## src/rtl/divider_iterative.sv

```systemverilog
// divider_iterative: radix-2 restoring divider for RV32M DIV/DIVU/REM/REMU, define DIV_EARLY_OUT_EN for early divide-by-zero/overflow completion
module divider_iterative (
  input  logic        clk,
  input  logic        rst,
  input  logic        startE,
  input  logic [1:0]  div_opcode,
  input  logic [31:0] operand1,
  input  logic [31:0] operand2,
  output logic [31:0] result_divide,
  output logic        done,
  output logic        div_use
);
  typedef enum logic [1:0] {IDLE, CALC, FIX, DONE} state_t;
  state_t state;
  logic        sel_rem, neg1, neg2, div_zero, ovf;
  logic [31:0] rem, quo, divisor;
  logic [4:0]  cnt;
  logic        is_signed, accept, in_neg1, in_neg2, in_zero, in_ovf, ge;
  logic [31:0] mag1, mag2, q_fix, r_fix, fixed, early;
  logic [32:0] shifted;
  // accept decode, operand magnitudes, one restoring step and the sign/special-case fix-up
  always_comb begin
    is_signed = ~div_opcode[0];
    accept    = startE & (state == IDLE | state == DONE);
    in_neg1   = is_signed & operand1[31];
    in_neg2   = is_signed & operand2[31];
    mag1      = in_neg1 ? -operand1 : operand1;
    mag2      = in_neg2 ? -operand2 : operand2;
    in_zero   = operand2 == 32'h0;
    in_ovf    = is_signed & operand1 == 32'h8000_0000 & operand2 == 32'hFFFF_FFFF;
    early     = in_zero ? (div_opcode[1] ? operand1 : 32'hFFFF_FFFF) : (div_opcode[1] ? 32'h0 : 32'h8000_0000);
    shifted   = {rem, quo[31]};
    ge        = shifted >= {1'b0, divisor};
    q_fix     = div_zero ? 32'hFFFF_FFFF : ovf ? 32'h8000_0000 : (neg1 ^ neg2) ? -quo : quo;
    r_fix     = ovf ? 32'h0 : neg1 ? -rem : rem;
    fixed     = sel_rem ? r_fix : q_fix;
  end
  // control FSM and datapath registers
  always_ff @(posedge clk) begin
    if (rst) begin
      state         <= IDLE;
      sel_rem       <= 1'b0;
      neg1          <= 1'b0;
      neg2          <= 1'b0;
      div_zero      <= 1'b0;
      ovf           <= 1'b0;
      rem           <= '0;
      quo           <= '0;
      divisor       <= '0;
      cnt           <= '0;
      result_divide <= '0;
      done          <= 1'b0;
      div_use       <= 1'b0;
    end else begin
      done <= 1'b0;
      if (accept) begin
        sel_rem  <= div_opcode[1];
        neg1     <= in_neg1;
        neg2     <= in_neg2;
        div_zero <= in_zero;
        ovf      <= in_ovf;
        rem      <= '0;
        quo      <= mag1;
        divisor  <= mag2;
        cnt      <= 5'd31;
        div_use  <= 1'b1;
`ifdef DIV_EARLY_OUT_EN
        if (in_zero | in_ovf) begin
          state         <= DONE;
          done          <= 1'b1;
          result_divide <= early;
        end else begin
          state <= CALC;
        end
`else
        state <= CALC;
`endif
      end else begin
        case (state)
          CALC: begin
            rem   <= ge ? 32'(shifted - {1'b0, divisor}) : shifted[31:0];
            quo   <= {quo[30:0], ge};
            cnt   <= cnt - 5'd1;
            state <= cnt == 5'd0 ? FIX : CALC;
          end
          FIX: begin
            state         <= DONE;
            done          <= 1'b1;
            result_divide <= fixed;
          end
          DONE: begin
            state   <= IDLE;
            div_use <= 1'b0;
          end
          default: state <= IDLE;
        endcase
      end
    end
  end
`ifndef DIV_EARLY_OUT_EN
  logic unused_early;
  assign unused_early = ^early;
`endif
endmodule
```

## config.mk

```make
export PLATFORM = ihp-sg13g2
export DESIGN_NAME = divider_iterative
export DESIGN_NICKNAME = d
export VERILOG_FILES = /design/src/rtl/divider_iterative.sv
export SDC_FILE = /design/constraint.sdc
export NUM_CORES = 1
export LEC_CHECK = 0
export ABC_AREA = 0
export BUFFER_PORTS_ARGS = -buffer_cell sg13g2_buf_2
export CAP_MARGIN = 20
export CORE_ASPECT_RATIO = 1.25
export CORE_MARGIN = 24
export CORE_UTILIZATION = 30
export CTS_BUF_LIST = sg13g2_buf_8
export DETAILED_ROUTE_END_ITERATION = 12
export GPL_ROUTABILITY_DRIVEN = 0
export PLACE_DENSITY = 0.58
export SLEW_MARGIN = 10
export SYNTH_ARGS = -nofsm -noshare
export SYNTH_HDL_FRONTEND = slang
export SYNTH_SLANG_ARGS = --single-unit
export TNS_END_PERCENT = 20
```

## constraint.sdc

```tcl
create_clock -name clk -period 2.95 [get_ports clk]
set_clock_uncertainty 0.05 [all_clocks]
set_input_delay 0.59 -clock clk [delete_from_list [all_inputs] [get_ports clk]]
set_output_delay 0.59 -clock clk [all_outputs]
set_load 0.01 [all_outputs]
```

==> results of run 1 <==
## cells in the mapped netlist (all sizes together), types with 22 or more instances
cell type and n:
a21o 22, nand2b 54, nor3 83, inv 41, xor2 55, nor4 29, xnor2 119, buf 150
nand2 144, nand3 84, nor2b 49, nor2 153, o21ai 155, dfrbpq 142, a21oi 139
## state kept, by name, summed over array words and instances (netlist names), 2 cells and up
signal	flops
cnt	5
rem	32
quo	32
result_divide	32
state	2
divisor	32
## logic make-up (layout without fill, tap and decap cells)
| group | after synthesis | after routing | synth area share, % |
|---|---|---|---|
| DFF | 142 | 142 | 34.0 |
| buffers and inverters | 191 | 348 | 7.07 |
| and+or+nand+nor | 681 | 681 | 29.2 |
| other | 1 | 142 | 0.0354 |
| muxes | 12 | 12 | 1.06 |
| AOI/OAI and AO/OA | 345 | 345 | 16.3 |
| xor gates and xnor gates | 174 | 174 | 12.3 |
## power groups by stage
stage	combinational, mW	clock, mW	sequential [mW]
2_1_floorplan	1.56	0	2.93
4_1_cts	1.90	1.91	3.02
3_3_place_gp	1.86	0	3.04
5_1_grt	2.13	2.01	3.04
3_5_place_dp	1.89	0	3.04
6_report	1.91	1.89	3.02
## routing by layer
metal	vias up	part of all wire, %
Metal5	-	0.073
Metal3	286	42
Metal4	4	4.0
Metal1	5809	-
Metal2	5187	54
## worst register-to-register path, stage by stage, from the launching register on
cell	delay, ns
dfrbpq_1	0.18
buf_1	0.14
or4_1	0.28
or4_1	0.21
nor4_2	0.18
nand4_1	0.27
nand2b_1	0.18
nand2b_1	0.24
or3_1	0.22
o21ai_1	0.11
xor2_1	0.14
o21ai_1	0.07
a21oi_1	0.18
nor2_1	0.08
## stage by stage
step	setup WS (ns)	power (mW)	cell area, sq um
2_1_floorplan	0.440	4.49	21500
3_3_place_gp	0.186	4.90	22300
3_5_place_dp	0.143	4.93	22300
4_1_cts	0.285	6.84	23500
5_1_grt	0.0324	7.18	23500
6_report	0.291	6.82	23500
## worst max path at each step
stage / end / from / cells past startpoint / slack (ns)
floorplan: divisor[31] / operand2[0] / 14 / 0.44
global placement: divisor[31] / operand2[0] / 13 / 0.19
detailed placement: quo[31] / operand1[0] / 12 / 0.14
CTS: result_divide[31] / rem[0] / 13 / 0.28
global route: result_divide[31] / rem[0] / 13 / 0.03
finish: result_divide[31] / rem[0] / 13 / 0.29
## cell type report
class | instances | area, sq um | area share [%]
Multi-Input combinational cell | 1212 | 12100 | 51.4
Clock inverter | 14 | 76.2 | 0.324
Tie cell | 142 | 1030 | 4.39
Inverter | 41 | 223 | 0.950
Clock buffer | 49 | 1160 | 4.92
Timing Repair Buffer | 244 | 1980 | 8.44
Sequential cell | 142 | 6960 | 29.6
==> flow_summary_export.csv, run 1 <==
group,metric,value,unit
global_routing,top_usage_layer,"Metal2",
flow_run,drv_cap,0,
floorplan,die-area,95800,sq um
setup_path,start_kind,"register",
power_and_ir_drop,p_comb_share,28.0,%
power_and_ir_drop,ir_drop,3.96,mV
global_routing,gr-total-overflow,0,
setup_path,reg2reg_from,"rem[0]",
global_routing,grt_max_degree,17,
floorplan,num_rows,76,
route,wl_metal2,27500,um
hold_path,hold_path_class,"reg -> reg",
clocking,cts_setup_buffers,0,
floorplan,core-area,67000,sq um
power_and_ir_drop,internal_power,4.86,mW
setup_path,worstPathArrival,2.80,ns
place,io_buffers,102,
setup_path,path_delay_family,"simple AND/OR/NAND/NOR gates",
power_and_ir_drop,power_frac_clock,27.7,%
floorplan,die_y,340,um
final_layout,layout_common_cells,"155 x o21ai_1, 152 x nor2_1, 144 x nand2_1",
sta,final.setup.tns,0,ns
setup_path,worstSetupPathType,"reg -> reg",
synth,yosysUniqueCellTypes,36,
setup_path,rr_worst_depth,13,
final_layout,postLayoutCoreUtil,35.0,%
route,metal4_wirelength,2030,um
final_layout,num_antenna_cells,0,
sta,maxSlewViolCount,0,
route,dr_total_vias,11300,
sta,hold_viol,0,
route,drcViolationCount,0,
clocking,cts-root-buf,"buf_8",
global_routing,grt_pass1_vias,10900,
synth,netlist_area,20500,sq um
setup_path,crit_chain,"buf_1, or4_1, or4_1, nor4_2, nand4_1, nand2b_1, nand2b_1, or3_1, o21ai_1, xor2_1, o21ai_1, a21oi_1, nor2_1",
hold_path,worstHoldStart,"cnt[1]",
global_routing,grt_pass1_wl,76600,um
power_and_ir_drop,p_sw,1.96,mW
power_and_ir_drop,seq_power_share,44.3,%
route,ant_nets,0,
synth,seq_area_frac_synth,34.0,%
final_layout,nets,1901,
final_layout,final_layout_size_suffix_gt1_share,9.16,%
clocking,hold_buffers,0,
route,wl_metal3,21300,um
clocking,clk_latency,0.32,ns
global_routing,gr-usage-metal2,17.8,%
clocking,cts_made_buffers,49,
power_and_ir_drop,switching_share,28.7,%
route,viasPerCell,6.12,
clocking,cts_buffer_depth,3,
synth,synthFlopType,"dfrbpq_1",
setup_path,end_kind,"register",
setup_path,reg2reg_setup_slack,0.29,ns
final_layout,mostFrequentLayoutCell,"o21ai_1",
sta,min_period,2.66,ns
synth,synth_top_area_share,34.0,%
sta,drv_fanout,1,
final_layout,fillers,4528,
power_and_ir_drop,cellPowerDensity,290,nW/um^2
synth,synthCells,1546,
hold_path,hold_depth,2,
floorplan,num_tap_cells,0,
route,routed_wl,50800,um
sta,relSlewSlack,80.8,%
clocking,cts_resized,0,
final_layout,area_growth,14.7,%
sta,timing.fmax,376,MHz
clocking,cts_tree,"built",
clocking,htreeDepth,5,
clocking,clock_sinks,142,
sta,setup_viol_count_final,0,
route,wire_per_inst,27.5,um
global_routing,gr-usage-metal3,10.3,%
route,drtIter0Drc,691,
floorplan,io_pins,103,
place,hpwlAfterDp,41700,um
setup_path,path_buf_inv,1,
setup_path,cp_slowest_stage_delay,0.28,ns
global_routing,grt_use_metal4,0.270,%
setup_path,r2r_end,"result_divide[31]",
setup_path,cp_slowest_cell,"or4_1",
setup_path,crit_fanout,7,
global_routing,grt_use_total,6.90,%
synth,synth_seq_cells,142,
place,dp.cells,1781,
clocking,clkTransAtPathRegs,0.03,ns
synth,yosysWarnings,1,
synth,synth_top_area_cell,"dfrbpq_1",
sta,rsz0062_at_grt,"no",
power_and_ir_drop,p_leak,2790,nW
final_layout,fin_cells,1844,
setup_path,cp.required,3.09,ns
outcome,violations,"max-fanout violations",
hold_path,worstHoldEndpoint,"cnt[1]",
outcome,status,"complete, but fails checks",
sta,finalHoldWorstSlack,0.253,ns
floorplan,die_width,282,um
global_routing,antenna_found_initial,0,
sta,worst_pin_slew,0.482,ns
synth,syn_avg_cell_area,13.2,sq um
floorplan,initial_core_util,30.6,%
sta,fin_crit_sh,90.1,%
synth,synth_area_leaders,"dfrbpq_1 34%, xnor2_1 8.4%, o21ai_1 6.9%, a21oi_1 6.1%, nor2_1 5.4%",
route,first_pass_iters,5,
No activity file was read; power rests on OpenSTA's default activity.
==> run 2, diff against run 1 <==
--- a/config.mk
+++ b/config.mk
@@ -12,9 +12,9 @@
 export CORE_MARGIN = 24
 export CORE_UTILIZATION = 30
 export CTS_BUF_LIST = sg13g2_buf_8
+export CTS_CLUSTER_SIZE = 6
 export DETAILED_ROUTE_END_ITERATION = 12
 export GPL_ROUTABILITY_DRIVEN = 0
-export PLACE_DENSITY = 0.58
 export SLEW_MARGIN = 10
 export SYNTH_ARGS = -nofsm -noshare
 export SYNTH_HDL_FRONTEND = slang
==> run 2 against run 1 <==
Net effect:
- combinational power grew 3%
- final cell count grew 0.49%
- first-iteration DRC count grew 35%
- sequential share of layout area shrank 0.084 points
- largest power group unchanged
- register-to-register slack gained 0.07 ns
- the run still ends with max-fanout violations unresolved
- via count grew 2.2%
- clock-buffer cell count is the same
- global-route usage grew 0.10 points
- final area grew 0.29%
- clock power is essentially flat
- critical endpoint unchanged
==> flow_summary_export.csv, run 2 (synthesized netlist as in run 1, its figures left out) <==
group,metric,value,unit
sta,worst_pin_slew,0.556,ns
final_layout,nets,1910,
global_routing,grt_pass1_vias,11100,
setup_path,rr_worst_depth,13,
floorplan,num_tap_cells,0,
setup_path,cp.required,3.09,ns
hold_path,hold_path_class,"reg -> reg",
final_layout,final_layout_size_suffix_gt1_share,9.07,%
flow_run,drv_cap,0,
global_routing,gr-total-overflow,0,
final_layout,multi_input_area,12100,sq um
final_layout,fin_area,23600,sq um
setup_path,reg2reg_setup_slack,0.36,ns
clocking,cts-root-buf,"buf_8",
final_layout,regArea,6960,sq um
place,place_area,22300,sq um
floorplan,io_pins,103,
global_routing,grt_max_degree,17,
setup_path,path_buf_inv,1,
floorplan,initial_core_util,30.6,%
power_and_ir_drop,power,6.86,mW
sta,final.setup.tns,0,ns
route,routed_wl,51500,um
setup_path,r2r_end,"result_divide[31]",
clocking,cts_made_buffers,49,
sta,hold_viol,0,
global_routing,antenna_found_initial,0,
final_layout,num_antenna_cells,0,
clocking,cts_resized,0,
setup_path,path_delay_family,"simple AND/OR/NAND/NOR gates",
final_layout,fin_cells,1853,
place,place_ws,0.225,ns
sta,min_period,2.59,ns
sta,drv_fanout,1,
setup_path,end_kind,"register",
sta,timing.fmax,386,MHz
outcome,status,"complete, but fails checks",
route,viasPerCell,6.23,
place,dp.cells,1790,
sta,setup_viol_count_final,0,
sta,maxSlewViolCount,0,
clocking,clk_latency,0.31,ns
sta,relSlewSlack,77.8,%
route,drcViolationCount,0,
floorplan,num_rows,76,
route,wire_per_inst,27.8,um
clocking,htreeDepth,5,
final_layout,mostFrequentLayoutCell,"o21ai_1",
setup_path,worst-path-stages,13,
route,ant_nets,0,
setup_path,crit_start,"rem[0]",
final_layout,layout_common_cells,"155 x o21ai_1, 152 x nor2_1, 146 x buf_1",
final_layout,area_growth,15.0,%
power_and_ir_drop,ir_drop,6.14,mV
sta,finalHoldWorstSlack,0.268,ns
setup_path,reg2reg_from,"rem[0]",
power_and_ir_drop,cellPowerDensity,291,nW/um^2
route,drtIter0Drc,930,
global_routing,grt_use_total,7.00,%
clocking,hold_buffers,0,
setup_path,crit_chain,"buf_1, or4_1, or4_1, nor4_2, nand4_1, nand2b_1, nand2b_1, or3_1, o21ai_1, xor2_1, o21ai_1, a21oi_1, nor2_1",
sta,fin_ws,0.362,ns
setup_path,worstSetupPathType,"reg -> reg",
setup_path,cp_slowest_stage_delay,0.28,ns
setup_path,cp_slowest_cell,"or4_1",
outcome,violations,"max-fanout violations",
final_layout,fillers,4469,
floorplan,core-area,67000,sq um
setup_path,crit_path_end,"result_divide[31]",
setup_path,crit_fanout,7,
clocking,cts_setup_buffers,0,
floorplan,die_y,340,um
route,first_pass_iters,6,
route,dr_total_vias,11500,
clocking,cts_tree,"built",
setup_path,worstPathArrival,2.73,ns
place,hpwlAfterDp,42300,um
final_layout,postLayoutCoreUtil,35.1,%
clocking,cts_buffer_depth,3,
floorplan,die-area,95800,sq um
place,io_buffers,102,
clocking,clock_sinks,142,
sta,fin_crit_sh,87.7,%
clocking,clkTransAtPathRegs,0.03,ns
floorplan,die_width,282,um
power_and_ir_drop,p_leak,2790,nW
global_routing,grt_pass1_wl,78800,um
sta,rsz0062_at_grt,"no",
setup_path,start_kind,"register",
## run 2: worst min-delay path by stage
stage	slack [ns]	start	cells past startpoint	endpoint
finish	0.27	result_divide[12]	2	result_divide[12]
global route	0.29	result_divide[11]	2	result_divide[11]
CTS	0.27	result_divide[11]	2	result_divide[11]
detailed placement	0.26	result_divide[11]	2	result_divide[11]
global placement	0.24	cnt[1]	2	cnt[1]
floorplan	0.23	cnt[1]	2	cnt[1]
## run 2: worst register-to-register path, delay by kind of cell (launching register included)
| family | cells | stage delay (ns) |
|---|---|---|
| and+or+nand+nor | 8 | 1.65 |
| AOI/OAI and AO/OA | 3 | 0.31 |
| DFF | 1 | 0.18 |
| buffers and inverters | 1 | 0.14 |
| xor gates and xnor gates | 1 | 0.14 |
## run 2: power by group
group          internal (mW)  switching (mW)
Clock                   1.23           0.654
Combinational          0.797            1.17
Sequential              2.85           0.157
## run 2: layout make-up
class	count	area share, %
clock buffer	49	4.91
clock inverter	14	0.324
inverter	41	0.947
multi-input combinational	1212	51.2
sequential	142	29.5
tie	142	4.38
timing repair buffer	253	8.70
## run 2: routing by layer
metal	up-vias	routed length [um]	GRT usage [%]	share of wire [%]
Metal1	5823	-	-	-
Metal2	5243	29100	19.9	56
Metal3	462	18500	8.99	36
Metal4	10	3880	0.292	7.5
Metal5	-	89	0	0.17
==> run 3, diff against run 2 <==
--- a/config.mk
+++ b/config.mk
@@ -15,6 +15,7 @@
 export CTS_CLUSTER_SIZE = 6
 export DETAILED_ROUTE_END_ITERATION = 12
 export GPL_ROUTABILITY_DRIVEN = 0
+export REMOVE_ABC_BUFFERS = 1
 export SLEW_MARGIN = 10
 export SYNTH_ARGS = -nofsm -noshare
 export SYNTH_HDL_FRONTEND = slang
==> run 3 against run 2 <==
Net effect:
- the flow still finishes with violations (max-fanout violations)
- die area is the same
- final cell count fell by 0.70%
- first-iteration DRC count shrank 33%
- non-clock buffer count shrank 13
- hold slack worse by 0.0021 ns
- flip-flop and latch count did not move
- critical path type unchanged
- critical endpoint is now rem[13]
==> flow_summary_export.csv, run 3 (synthesized netlist as in run 1, its figures left out) <==
group,metric,value,unit
hold_path,worstHoldEndpoint,"result_divide[11]",
power_and_ir_drop,p_leak,2800,nW
final_layout,final_layout_size_suffix_gt1_share,9.02,%
flow_run,drv_cap,0,
floorplan,io_pins,103,
sta,drv_fanout,1,
place,dp.cells,1777,
floorplan,die_y,340,um
sta,worst_pin_slew,0.465,ns
sta,min_period,2.65,ns
clocking,clock_sinks,142,
place,hpwlAfterDp,40200,um
floorplan,core-area,67000,sq um
final_layout,area_growth,14.5,%
clocking,cts_made_buffers,49,
global_routing,top_usage_layer,"Metal2",
clocking,clkTransAtPathRegs,0.03,ns
setup_path,start_kind,"register",
floorplan,num_tap_cells,0,
sta,final.setup.tns,0,ns
setup_path,reg2reg_setup_slack,0.30,ns
sta,maxSlewViolCount,0,
route,dr_total_vias,11300,
route,drcViolationCount,0,
clocking,cts-root-buf,"buf_8",
setup_path,worstSetupPathType,"reg -> reg",
setup_path,crit_chain,"nor2b_2, a221oi_1, o21ai_1, a21oi_2, o21ai_1, nand3_1, a221oi_1, a22oi_1, nor4_2, buf_2, buf_8, nor3_1, or4_1, nand3_1",
sta,fin_crit_sh,89.8,%
clocking,htreeDepth,5,
clocking,cts_buffer_depth,3,
setup_path,reg2reg_from,"divisor[0]",
final_layout,nets,1897,
sta,timing.fmax,377,MHz
global_routing,grt_pass1_vias,10900,
place,io_buffers,102,
sta,finalHoldWorstSlack,0.266,ns
floorplan,num_rows,76,
global_routing,gr-total-overflow,0,
setup_path,r2r_end,"rem[13]",
sta,rsz0062_at_grt,"no",
global_routing,antenna_found_initial,0,
setup_path,worstPathArrival,2.79,ns
sta,setup_viol_count_final,0,
route,wire_per_inst,26.7,um
clocking,clk_latency,0.32,ns
route,first_pass_iters,5,
setup_path,end_kind,"register",
clocking,cts_setup_buffers,0,
route,routed_wl,49100,um
clocking,cts_tree,"built",
clocking,hold_buffers,0,
sta,relSlewSlack,81.5,%
floorplan,die-area,95800,sq um
outcome,violations,"max-fanout violations",
hold_path,hold_path_class,"reg -> reg",
outcome,status,"complete, but fails checks",
global_routing,grt_use_total,6.65,%
setup_path,rr_worst_depth,14,
hold_path,worstHoldStart,"result_divide[11]",
clocking,cts_resized,0,
floorplan,die_width,282,um
route,ant_nets,0,
global_routing,grt_max_degree,17,
sta,hold_viol,0,
global_routing,grt_use_metal4,0.505,%
setup_path,cp.required,3.09,ns
power_and_ir_drop,ir_drop,4.13,mV
final_layout,fin_cells,1840,
route,viasPerCell,6.17,
route,drtIter0Drc,624,
global_routing,gr-usage-metal2,17.8,%
hold_path,hold_depth,2,
setup_path,cp_slowest_cell,"nor4_2",
global_routing,gr-usage-metal3,9.24,%
floorplan,initial_core_util,30.6,%
final_layout,mostFrequentLayoutCell,"o21ai_1",
power_and_ir_drop,cellPowerDensity,289,nW/um^2
final_layout,num_antenna_cells,0,
setup_path,crit_fanout,7,
setup_path,cp_slowest_stage_delay,0.32,ns
global_routing,grt_pass1_wl,75000,um
final_layout,layout_common_cells,"155 x o21ai_1, 152 x nor2_1, 144 x nand2_1",
run 3: power by group:
group / internal [mW] / switching, mW
combinational: 0.778 / 1.11
sequential: 2.85 / 0.152
clock: 1.23 / 0.657
run 3: worst max-delay path by stage:
stage / startpoint / endpoint / slack, ns
floorplan: state[1] / rem[31] / -0.73
global placement: operand2[0] / divisor[30] / 0.11
detailed placement: operand1[0] / quo[31] / 0.05
CTS: divisor[0] / rem[13] / 0.25
global route: divisor[0] / rem[9] / 0.04
finish: divisor[0] / rem[13] / 0.30
run 3: critical path, delay by kind of cell, from the launching register on:
kind            cells  cell delay, ns
buf+inv             2            0.28
simple gates        6            0.97
flops               1            0.20
compound gates      6            1.04
run 3: cell type report:
class                           count  area, sq um
Fill cell                        4468        43600
Multi-Input combinational cell   1212        12100
Sequential cell                   142         6960
Timing Repair Buffer              240         1950
Clock buffer                       49         1160
Tie cell                          142         1030
Inverter                           41          223
Clock inverter                     14         76.2
run 3: per-stage QoR:
stage	instance area, sq um	worst slack [ns]	util [%]	power, mW
after floorplan	20300	-0.735	-	4.28
after global placement	22200	0.106	33.2	4.85
after detailed placement	22200	0.0462	33.2	4.89
after CTS	23500	0.248	35.0	6.79
after global routing	23500	0.0447	35.0	7.13
final	23500	0.300	35.0	6.79
run 3: layer usage:
| layer | wire length, um | up-vias |
|---|---|---|
| Metal1 | - | 5798 |
| Metal2 | 26900 | 5173 |
| Metal3 | 19400 | 372 |
| Metal4 | 2820 | 2 |
| Metal5 | 20 | - |
